--- config.mk ---
export PLATFORM = asap7
export DESIGN_NAME = inst_loader
export DESIGN_NICKNAME = d
export VERILOG_FILES = /design/src/rtl/inst_loader.sv
export SDC_FILE = /design/constraint.sdc
export NUM_CORES = 1
export LEC_CHECK = 0
export BUFFER_PORTS_ARGS = -buffer_cell BUFx2_ASAP7_75t_R
export CAP_MARGIN = 5
export CORE_MARGIN = 2
export CORE_UTILIZATION = 52
export CORNER = WC
export DETAILED_ROUTE_END_ITERATION = 8
export MAX_ROUTING_LAYER = M5
export PLACE_DENSITY = 0.75
export SYNTH_ARGS = -nofsm -noshare
export SYNTH_HDL_FRONTEND = slang
export SYNTH_SLANG_ARGS = --single-unit
--- constraint.sdc ---
# times in ps, capacitances in fF
create_clock -name clk -period 400 [get_ports clk]
set_input_delay 60 -clock clk [delete_from_list [all_inputs] [get_ports clk]]
set_output_delay 60 -clock clk [all_outputs]
set_load 3 [all_outputs]
--- src/rtl/inst_loader.sv ---
// Byte-stream program loader: frames of header N + N big-endian 16-bit words into icmem, core held in reset until done.
// Write strobe one cycle after the low byte; core released two edges after the last byte; in_ready depends on state only.
module inst_loader #(
    parameter int ISA_WIDTH  = 16,
    parameter int BYTE_WIDTH = 8,
    parameter int MAX_INSTS  = 32,
    parameter int CNT_WIDTH  = 6
) (
    input  logic                  clk,
    input  logic                  rst,
    input  logic                  start,
    input  logic [BYTE_WIDTH-1:0] in_data,
    input  logic                  in_valid,
    output logic                  in_ready,
    output logic                  inst_wen,
    output logic [ISA_WIDTH-1:0]  input_inst,
    output logic [CNT_WIDTH-1:0]  inst_cnt,
    output logic                  core_rst,
    output logic                  load_done,
    output logic                  load_err
);

    typedef enum logic [2:0] {
        S_IDLE,
        S_HDR,
        S_HI,
        S_LO,
        S_FIN,
        S_RUN,
        S_ERR
    } state_t;

    localparam int HW = BYTE_WIDTH + CNT_WIDTH;
    localparam logic [HW-1:0] HDR_MAX = HW'(MAX_INSTS);

    state_t                 state_q, state_d;
    logic [CNT_WIDTH-1:0]   n_q, n_d;
    logic [BYTE_WIDTH-1:0]  hi_q, hi_d;
    logic [CNT_WIDTH-1:0]   cnt_q, cnt_d;
    logic [ISA_WIDTH-1:0]   inst_q, inst_d;
    logic                   wen_q, wen_d;
    logic                   core_rst_q, core_rst_d;
    logic                   done_q, done_d;
    logic                   err_q, err_d;

    logic                   accept;
    logic                   arm;
    logic                   hdr_bad;
    logic [CNT_WIDTH-1:0]   cnt_inc;
    logic                   last_word;

    assign accept    = in_valid & in_ready;
    assign arm       = start & ((state_q == S_IDLE) | (state_q == S_RUN) | (state_q == S_ERR));
    assign hdr_bad   = (in_data == '0) || ({{CNT_WIDTH{1'b0}}, in_data} > HDR_MAX);
    assign cnt_inc   = cnt_q + 1'b1;
    assign last_word = (cnt_inc == n_q);

    always_ff @(posedge clk) begin
        if (rst) begin
            state_q <= S_IDLE;
        end else begin
            state_q <= state_d;
        end
    end

    always_comb begin
        state_d = state_q;
        case (state_q)
            S_IDLE, S_RUN, S_ERR: if (arm) state_d = S_HDR;
            S_HDR:  if (accept) state_d = hdr_bad ? S_ERR : S_HI;
            S_HI:   if (accept) state_d = S_LO;
            S_LO:   if (accept) state_d = last_word ? S_FIN : S_HI;
            S_FIN:  state_d = S_RUN;
            default: state_d = S_IDLE;
        endcase
    end

    // Status outputs trail the state by one edge, so FIN keeps the core in
    // reset through the final write strobe.
    always_comb begin
        in_ready   = (state_q == S_HDR) | (state_q == S_HI) | (state_q == S_LO);
        n_d        = n_q;
        hi_d       = hi_q;
        cnt_d      = cnt_q;
        inst_d     = inst_q;
        wen_d      = 1'b0;
        core_rst_d = (state_q != S_RUN);
        done_d     = (state_q == S_RUN);
        err_d      = (state_q == S_ERR);
        if (arm) begin
            cnt_d = '0;
        end
        if (accept) begin
            case (state_q)
                S_HDR: n_d = CNT_WIDTH'(in_data);
                S_HI:  hi_d = in_data;
                S_LO: begin
                    inst_d = {hi_q, in_data};
                    wen_d  = 1'b1;
                    cnt_d  = cnt_inc;
                end
                default: ;
            endcase
        end
    end

    always_ff @(posedge clk) begin
        if (rst) begin
            n_q        <= '0;
            hi_q       <= '0;
            cnt_q      <= '0;
            inst_q     <= '0;
            wen_q      <= 1'b0;
            core_rst_q <= 1'b1;
            done_q     <= 1'b0;
            err_q      <= 1'b0;
        end else begin
            n_q        <= n_d;
            hi_q       <= hi_d;
            cnt_q      <= cnt_d;
            inst_q     <= inst_d;
            wen_q      <= wen_d;
            core_rst_q <= core_rst_d;
            done_q     <= done_d;
            err_q      <= err_d;
        end
    end

    assign inst_wen   = wen_q;
    assign input_inst = inst_q;
    assign inst_cnt   = cnt_q;
    assign core_rst   = core_rst_q;
    assign load_done  = done_q;
    assign load_err   = err_q;

endmodule

-- Yosys cells after proc, flatten, opt, wreduce, memory -nomap -nowiden
Index checks and enable logic that the tools add are counted.
- register bits after elaboration: 43
- output and inout bits: 27
- logic and storage cells: 50
- add/sub/neg operators: 1
- order comparisons: 1
- equal/unequal tests: 12
- multiplexer cells: 11
- bitwise gates (word level): 7
- reduce and logical (&&, ||, !) cells: 9
- operators by type and width (cell ; count):
    3-bit 2-to-1 mux ; 6
    6-bit 2-to-1 mux ; 3
    3-bit case mux with 5 select lines ; 1
    3-bit equality test (second input constant) ; 3
    8-bit by 6-bit greater-than comparator with 1-bit output (second input constant) ; 1
    8-bit logical NOT ; 1
    2-bit != test (second input constant) ; 4
    6-bit by 1-bit adder with 6-bit output (second input constant) ; 1
    3-bit by 2-bit equality test with 1-bit output (second input constant) ; 2
    6-bit equality test ; 1
    2-bit AND reduction ; 3
    1-bit OR ; 4
    4-bit AND reduction ; 1
    3-bit by 1-bit equality test with 1-bit output (second input constant) ; 1
    3-bit logical NOT ; 1
    3-bit != test (second input constant) ; 1
    3-bit OR reduction ; 1
    1-bit bitwise AND ; 2
    2-bit OR reduction ; 1
    1-bit logical OR ; 1
    1-bit 2-to-1 mux ; 1
    1-bit NOT ; 1

-- Logic depth before layout (Yosys ltp)
Gate-level depths: netlist of run 1.
- word-level depth: 7
- depth in mapped cells: 8
- mapped depth without buffers: 5

-- Worst setup path after synthesis of run 1
Ideal clock, no wire load.
- kind: flip-flop to flip-flop
- start point: register cnt_q[3], in the netlist inst_cnt[3]
- end point: register state_q[2]
- arrival time: 370.1 ps
- data required time: 373.2 ps
- setup slack: 3.1 ps
- stages on the path, launching flop included: 7
- buffers on the path: 1
- cells stage by stage: DFFHQNx1 OR4x1 XNOR2x2 AND2x4 AND5x1 OA211x2 BUFx6f
- cells in the longest elaborated chain, start to end: 5
- RTL lines (item ; RTL line ; text):
    start: declaration ; 39 ; logic [CNT_WIDTH-1:0] cnt_q, cnt_d;
    start signal: assignment ; 120 ; cnt_q <= cnt_d;
    6-bit by 1-bit adder with 6-bit output ; 55 ; assign cnt_inc = cnt_q + 1'b1;
    6-bit equality test ; 56 ; assign last_word = (cnt_inc == n_q);
    3-bit 2-to-1 mux (2 in a row) ; 72 ; S_LO: if (accept) state_d = last_word ? S_FIN : S_HI;
    3-bit case mux with 5 select lines ; 68 ; case (state_q)
    end signal: assignment ; 62 ; state_q <= state_d;
    end: declaration ; 36 ; state_t state_q, state_d;
No other way between the ends. The select of a mux whose other input is x is not followed.
A chain may end at the register's enable or synchronous reset.

-- Final worst setup path of run 1
- start point: register state_q[1]
- end point: output in_ready
- cells in the longest elaborated chain, start to end: 3
- elaborated cells between the ends (all ways): 5
- classes of those cells: eq/ne (3); bitwise (2)
- RTL lines (item ; RTL line ; text):
    3-bit by 1-bit equality test with 1-bit output or 3-bit by 2-bit equality test with 1-bit output (tied branches) ; 81 ; in_ready = (state_q == S_HDR) | (state_q == S_HI) | (state_q == S_LO);
    1-bit OR ; 81 ;
    1-bit OR (*) ; 81 ;
    end: declaration ; 14 ; output logic in_ready,
Every way passes the cells marked *; elsewhere a longest branch is shown, timed or not.

==> impl_metrics.toml, run 1 <==
[placement]
port_buffers = 38
place_ws_ps = 21.3
hpwl_um = 438
gp_congestion = 0.616

[global_route]
globalRoutem2Util_pct = 11.3
grt_pass1_wl_um = 921
grt_use_m3_pct = 9.36
overflow = 0
grt_max_degree = 26
grtUsageTotal_pct = 6.58
use_m4_pct = 2.29
grt-busiest-layer = "M2"
grt_pass1_vias = 1945

[power]
swShare_pct = 32.7
p_leak_nw = 483
ir_drop_v = 0.00215
p_sw_mw = 0.0962
p_seq_share_pct = 45.7
p_per_area_nw_per_um2 = 8320
clkPwrFrac_pct = 17.8
power_mw = 0.294
pwr-share-comb_pct = 36.5
p_int_mw = 0.197

[worst_setup_path]
worstSetupStartpoint = "state_q[1]$_SDFFE_PP0P_"
worst_setup_path_end_kind = "output pin"
cp.arrival_ps = 327
crit_end = "in_ready"
r2r_slack_ps = 14
timing.rr.end = "state_q[2]$_SDFFE_PP0P_"
crit_fanout = 8
critical_path_class = "flip-flop to output pin"
required_ps = 340
r2r_cells = 5
r2r-start = "inst_cnt[1]$_SDFF_PP0_"
crit_path_start_kind = "flip-flop"

[timing]
hold_violations = 0
min_period_over_period_pct = 96.9
relSlewSlack_pct = 66.3
finalSetupViolations = 0
holdWs_ps = 22.2
clock.fmax_ghz = 2.58
rsz0062_at_grt = "true"
post-route-min-period_ps = 387
setup_ws_ps = 12.6
maxSlewViolCount = 0
worst_pin_slew_ps = 108
fin_skew_ps = 7.93

[run]
max-cap-violations = 0

[status]
outcome = "finished clean"

[synthesis]
synth-async-reset-ratio_pct = 0
yosysSeqAreaShare_pct = 38.1
synth_top_cell_area_share_pct = 38.1
syn_avg_cell_area_sq_um = 0.124
synthTopCellsByCount = "DFFHQNx1, BUFx2, INVx1, OA211x2, NAND2x1"
ys_top_cells_by_area = "DFFHQNx1, OA211x2, BUFx2"
synth_nets = 278
syn-cell-area_sq_um = 32.9
synth_ff_type = "DFFHQNx1"
ys_warn_count = 1
syn_inst = 266
synth_top_area_cell = "DFFHQNx1"
synth_seq_cells = 43
synth_most_common_cell = "DFFHQNx1"
ys_types = 31

[floorplan]
start_util_pct = 55.2
fp.dieH_um = 12.0
io_pins = 39
fp.coreArea_sq_um = 59.6
die_w_um = 12.0
fp-row-count = 28
fp.dieArea_sq_um = 143

[clocking]
clock-root-buffer = "BUFx2"
cts_tree = "built"
cts_buffers = 5
clockBufferDepth = 2
clkSinkCount = 43
ctsHtreeMaxLevel = 2
clk_latency_ps = 82
cts.clk_slew.worst_paths_ps = 61

[drt]
wl_per_cell_um = 1.73
vias = 2086
ant_nets = 0
route.detailed.drc = 0
firstDrtPassIters = 2
via_per_inst = 6.26
wl_um = 577
detail_route.iter0.violations = 96

[cells_and_area]
antenna_cells = 0
area_growth_pct = 7.32
register_area_sq_um = 12.5
nFillCells = 319
multiInputGateArea_sq_um = 14.7
fin_nets = 289
drive_above_1_share_pct = 45.1

[min_path]
hold_path_class = "primary input to flip-flop"
## per-stage QoR
stage | util, % | area (sq um) | setup TNS [ps] | instances
after CTS | 58.8 | 35.1 | 0 | 332
after floorplan | - | 32.9 | 0 | 266
after detailed placement | 57.7 | 34.4 | 0 | 325
after global placement | 57.7 | 34.4 | 0 | 325
final | 59.2 | 35.3 | 0 | 333
after global routing | 59.2 | 35.3 | -0.383 | 333
## how the worst min path moves through the flow
stage,start,end,slack [ps],cells after the start
finish,in_data[7],hi_q[7]$_SDFFE_PP0P_,22,2
global route,in_data[7],hi_q[7]$_SDFFE_PP0P_,14,2
CTS,in_data[7],hi_q[7]$_SDFFE_PP0P_,19,2
detailed placement,input_inst[10]$_SDFFE_PP0P_,input_inst[10]$_SDFFE_PP0P_,114,2
global placement,input_inst[10]$_SDFFE_PP0P_,input_inst[10]$_SDFFE_PP0P_,114,2
floorplan,in_valid,state_q[1]$_SDFFE_PP0P_,73,2
## state kept, by name, summed over array words and instances, names as in the netlist
register    flops
inst_cnt        6
load_err        1
n_q             6
input_inst     16
state_q         3
core_rst        1
hi_q            8
load_done       1
inst_wen        1
## per-layer routing
layer,wire length (um),vias up
M3,255,137
M5,24,0
M4,62,27
M2,234,1063
M1,-,859
M7,0,-
M6,0,0
## what timing repair did
action / CTS / global route
setup buffers: 0 / 1
setup endpoints to repair: 0 / 6
hold buffers: 0 / 0
gates resized for setup: 0 / 4
## kinds of logic (layout without fill, tap and decap cells)
| logic type | Yosys count | after routing | synth area share [%] |
|---|---|---|---|
| XOR/XNOR | 11 | 11 | 5.50 |
| adder cells (fa/ha/maj) | 1 | 1 | 0.399 |
| AND/OR/NAND/NOR | 73 | 73 | 20.8 |
| flip-flops | 43 | 43 | 38.1 |
| AO/OA/AOI/OAI | 52 | 52 | 17.8 |
| buffers and inverters | 86 | 97 | 17.4 |
## final cells by class
cell class	instances	share of cell area, %
clock buffers	6	1.61
clock inverters	1	0.289
inverters	36	4.59
multi-input cells	137	41.6
flip-flops and latches	43	35.5
well taps	56	4.63
repair buffers	54	11.7
## cells in the final DEF (no fill, tap or decap), types with 3 or more instances in the layout
master,synthesis,layout
AND2x2,6,6
AND3x1,8,8
AO21x1,7,7
BUFx2,39,55
DFFHQNx1,43,43
INVx1,34,34
NAND2x1,31,30
NAND3x1,3,3
NOR2x1,4,4
OA211x2,33,33
OA21x2,6,6
OR2x2,5,5
OR3x1,6,6
OR4x1,4,4
XNOR2x1,3,3
XNOR2x2,7,7
## worst max-delay path: stages, from the launching register on
cell and delay (ps):
DFFHQNx1 130, INVx1 32, OA21x2 50, BUFx6f 32
## power by group through the flow
stage                     Combinational (mW)  Clock, mW  Sequential (mW)
after detailed placement               0.102          0            0.139
after global routing                   0.112     0.0558            0.135
after global placement                 0.101          0            0.138
final                                  0.107     0.0524            0.134
after floorplan                        0.110          0            0.133
after CTS                              0.102     0.0532            0.134
Note: power is estimated with default switching activity, not from simulation.
==> run 2: changes to the inputs <==
PLACE_DENSITY = default   (was 0.75)
PLACE_DENSITY_LB_ADDON = 0.12   (was default)
clock period = 335 ps   (was 400 ps; I/O delays follow)
==> impl_metrics.toml, run 2 (synthesis gave the netlist of run 1 again) <==
[worst_setup_path]
worst_setup_path_end_kind = "flip-flop"
required_ps = 397
crit_fanout = 4
crit_path_start_kind = "flip-flop"
worstPathCellList = "OR4x1, OR2x2, XNOR2x1, AND5x1, OA211x2"
critPathSlowestCell = "DFFHQNx1"
cp.arrival_ps = 436
cpPeakStageDelay_ps = 108
critical_path_class = "flip-flop to flip-flop"

[global_route]
grt_max_degree = 39
overflow = 0
grtUsageTotal_pct = 7.11
grt_pass1_wl_um = 998
grt_pass1_vias = 2096

[cells_and_area]
register_area_sq_um = 12.5
drive_above_1_share_pct = 56.9
layout_commonest_cell = "BUFx2"
layout.cells.non_filler = 374
multiInputGateArea_sq_um = 15.5
largest_register_ff_count = 16
final_area_sq_um = 41.1
nFillCells = 323
layout_common_cells = "BUFx2, DFFHQNx1, OA211x2"
antenna_cells = 0
fin_nets = 329
area_growth_pct = 25.1

[timing]
hold_violations = 0
relSlewSlack_pct = 61.8
min_period_over_period_pct = 111
worst_pin_slew_ps = 122
fin_skew_ps = 10.1
maxSlewViolCount = 0
clock.fmax_ghz = 2.68
rsz0062_at_grt = "true"
post-route-min-period_ps = 373
finalSetupViolations = 34
setup_ws_ps = -38.5

[floorplan]
fp.dieArea_sq_um = 143
fp-row-count = 28
start_util_pct = 55.2
io_pins = 39
die_w_um = 12.0
fp.dieH_um = 12.0
fp.coreArea_sq_um = 59.6

[status]
violations = "setup timing"
outcome = "complete, but fails checks"

[clocking]
ctsHtreeMaxLevel = 2
cts_buffers = 5
cts_tree = "built"
clock-root-buffer = "BUFx2"
cts.clk_slew.worst_paths_ps = 65
clockBufferDepth = 2
clk_latency_ps = 85
clkSinkCount = 43

[placement]
port_buffers = 38
placed_area_sq_um = 36.6
gp_congestion = 0.587
hpwl_um = 448
dp_cells = 346

[min_path]
hold_path_class = "primary input to flip-flop"

[drt]
wl_um = 634
detail_route.iter0.violations = 43
wl_m4_um = 74
vias = 2296
wl_per_cell_um = 1.70
route.detailed.drc = 0
firstDrtPassIters = 5
wl_m3_um = 284
wl_m2_um = 247
ant_nets = 0
via_per_inst = 6.14

[power]
p_per_area_nw_per_um2 = 10000
p_leak_nw = 654
ir_drop_v = 0.00252

[run]
max-cap-violations = 0
[run 2: final cells by class]
type,instances,share of cell area (%)
Sequential cell,43,30.5
Inverter,36,4.33
Clock buffer,6,1.38
Clock inverter,2,0.426
Multi-Input combinational cell,138,37.7
Tap cell,56,3.97
Timing Repair Buffer,93,21.7
[run 2: metrics by stage]
stage	worst slack, ps	hold WS, ps	setup TNS, ps	utilization [%]	power [mW]
2_1_floorplan	-58.9	63.4	-488	-	0.301
3_3_place_gp	-22.2	102	-267	61.3	0.306
3_5_place_dp	-30.9	104	-316	61.3	0.306
4_1_cts	-37.8	2.19	-783	66.6	0.398
5_1_grt	-48.3	-0.760	-1318	69.0	0.425
6_report	-38.5	3.86	-926	69.0	0.412
[run 2: worst paths after layout]
check	startpoint	to	slack, ps	cells past startpoint
max reg2reg	inst_cnt[1]$_SDFF_PP0_	state_q[2]$_SDFFE_PP0P_	-38	5
min reg2reg	input_inst[15]$_SDFFE_PP0P_	input_inst[15]$_SDFFE_PP0P_	112	2
max	inst_cnt[1]$_SDFF_PP0_	state_q[2]$_SDFFE_PP0P_	-38	5
min	in_valid	state_q[1]$_SDFFE_PP0P_	4	3
[run 2: power by group]
part	leakage, nW	switching (mW)	internal, mW	total, mW
clock	11.8	0.0413	0.0247	0.0660
sequential	111	0.00921	0.145	0.155
combinational	532	0.0815	0.110	0.192
total	654	0.132	0.280	0.412
[run 2: critical path, delay by kind of cell, from the launching register on]
| kind | cells | cell delay, ps |
|---|---|---|
| simple gates | 3 | 180 |
| flops | 1 | 108 |
| compound gates | 1 | 40 |
| xor+xnor | 1 | 23 |
[run 2: repair_timing]
item / CTS / global route
setup buffers: 10 / 4
cloned: 3 / 2
hold buffers: 0 / 1
hold endpoints to repair: 0 / 1
pin swaps: 22 / 12
setup endpoints to repair: 40 / 44
gates resized for setup: 38 / 24
[run 2: routing by layer]
metal  global-route usage [%]  share of wire, %  vias to the layer above
M1                          -                 -                      942
M2                       11.7                39                     1217
M3                       10.1                45                      115
M4                       3.14                12                       22
M5                       1.97               4.4                        0
M6                          -                 0                        0
M7                          -                 0                        -
==> run 3: changes to the inputs <==
CORE_UTILIZATION = 61   (was 52)
clock period = 460 ps   (was 335 ps; I/O delays follow)
==> impl_metrics.toml, run 3 (synthesis gave the netlist of run 1 again) <==
[drt]
ant_nets = 0
detail_route.iter0.violations = 56
firstDrtPassIters = 3
wl_per_cell_um = 1.77
wl_um = 565
wl_m2_um = 236
via_per_inst = 6.54
vias = 2093
route.detailed.drc = 0
wl_m4_um = 60
wl_m3_um = 250

[min_path]
hold_path_class = "primary input to flip-flop"

[worst_setup_path]
cp.arrival_ps = 370
crit_path_start_kind = "flip-flop"
critPathSlowestCell = "DFFHQNx1"
cpPeakStageDelay_ps = 150
required_ps = 391
crit_fanout = 12
worstPathCellList = "INVx1, OA21x2, BUFx2"
critical_path_class = "flip-flop to output pin"
worst_setup_path_end_kind = "output pin"
r2r_slack_ps = 51

[power]
p_seq_share_pct = 42.5
p_sw_mw = 0.0848
clkPwrFrac_pct = 27.2
swShare_pct = 30.4
ir_drop_v = 0.00214
p_leak_nw = 478
power_mw = 0.279
p_per_area_nw_per_um2 = 7980
pwr-share-comb_pct = 30.3
p_int_mw = 0.193

[global_route]
grt_pass1_vias = 1876
grtUsageTotal_pct = 6.99
grt_max_degree = 32
overflow = 0
grt_pass1_wl_um = 887

[cells_and_area]
area_growth_pct = 6.12
drive_above_1_share_pct = 42.9
largest_register_ff_count = 16
fin_nets = 279
nFillCells = 272
final_util_pct = 68.7
layout_commonest_cell = "BUFx2"
layout_common_cells = "BUFx2, DFFHQNx1, INVx1"
antenna_cells = 0

[timing]
fin_skew_ps = 8.71
post-route-min-period_ps = 439
rsz0062_at_grt = "false"
setup_ws_ps = 21.1
clock.fmax_ghz = 2.28
min_period_over_period_pct = 95.4
hold_violations = 0
maxSlewViolCount = 0
worst_pin_slew_ps = 146
tns_ps = 0
finalSetupViolations = 0
relSlewSlack_pct = 54.4

[placement]
hpwl_um = 423
gp_congestion = 0.599
place_ws_ps = 63.7
port_buffers = 38

[floorplan]
fp-row-count = 26
io_pins = 39
fp.dieH_um = 11.3
fp.dieArea_sq_um = 129
fp.coreArea_sq_um = 50.8
die_w_um = 11.3
start_util_pct = 64.7

[clocking]
cts_setup_buffers = 0
cts_buffers = 5
cts_tree = "built"
clockBufferDepth = 2
ctsHtreeMaxLevel = 2
cts.clk_slew.worst_paths_ps = 67
clk_latency_ps = 85
clock-root-buffer = "BUFx2"
clkSinkCount = 43
ctsResizeCount = 0
hold_buffers = 0

[run]
max-cap-violations = 0

[status]
outcome = "finished clean"
==> run 3: power groups by stage <==
| stage | Combinational (mW) | Clock (mW) | Sequential, mW |
|---|---|---|---|
| final | 0.0844 | 0.0757 | 0.118 |
| after global routing | 0.0886 | 0.0790 | 0.119 |
| after CTS | 0.0844 | 0.0760 | 0.118 |
| after detailed placement | 0.0838 | 0 | 0.122 |
| after global placement | 0.0832 | 0 | 0.122 |
| after floorplan | 0.0954 | 0 | 0.116 |
==> run 3: metal layers <==
layer  part of all wire (%)  track usage [%]
M2                       42             12.3
M3                       44             9.73
M4                       11             2.74
M5                      3.2             1.48
M6                        0                -
M7                        0                -
==> run 3: worst paths after layout <==
kind,startpoint,endpoint,depth (start not counted)
worst min register to register,input_inst[9]$_SDFFE_PP0P_,input_inst[9]$_SDFFE_PP0P_,2
worst max-delay path,state_q[1]$_SDFFE_PP0P_,in_ready,3
worst min-delay path,in_valid,state_q[1]$_SDFFE_PP0P_,3
worst max register to register,state_q[1]$_SDFFE_PP0P_,input_inst[5]$_SDFFE_PP0P_,4
==> run 3: stage by stage <==
stage               cell area [sq um]  hold slack (ps)  std cells
floorplan                        32.9             82.1        266
global placement                 33.5              114        312
detailed placement               33.5              113        312
CTS                              34.9             19.0        320
global route                     34.9             17.7        320
finish                           34.9             20.5        320
==> run 3: critical path, delay by kind of cell (launching register included) <==
kind | cells | cell delay, ps
buffers and inverters | 2 | 80
flip-flops | 1 | 150
AO/OA/AOI/OAI | 1 | 55
==> run 3: layout make-up <==
| type | instances | area (sq um) | share of cell area [%] |
|---|---|---|---|
| Inverter | 36 | 1.62 | 4.64 |
| Clock inverter | 1 | 0.117 | 0.334 |
| Timing Repair Buffer | 44 | 3.24 | 9.28 |
| Multi-Input combinational cell | 137 | 14.6 | 41.9 |
| Sequential cell | 43 | 12.5 | 35.9 |
| Clock buffer | 7 | 1.24 | 3.55 |
| Tap cell | 52 | 1.52 | 4.35 |
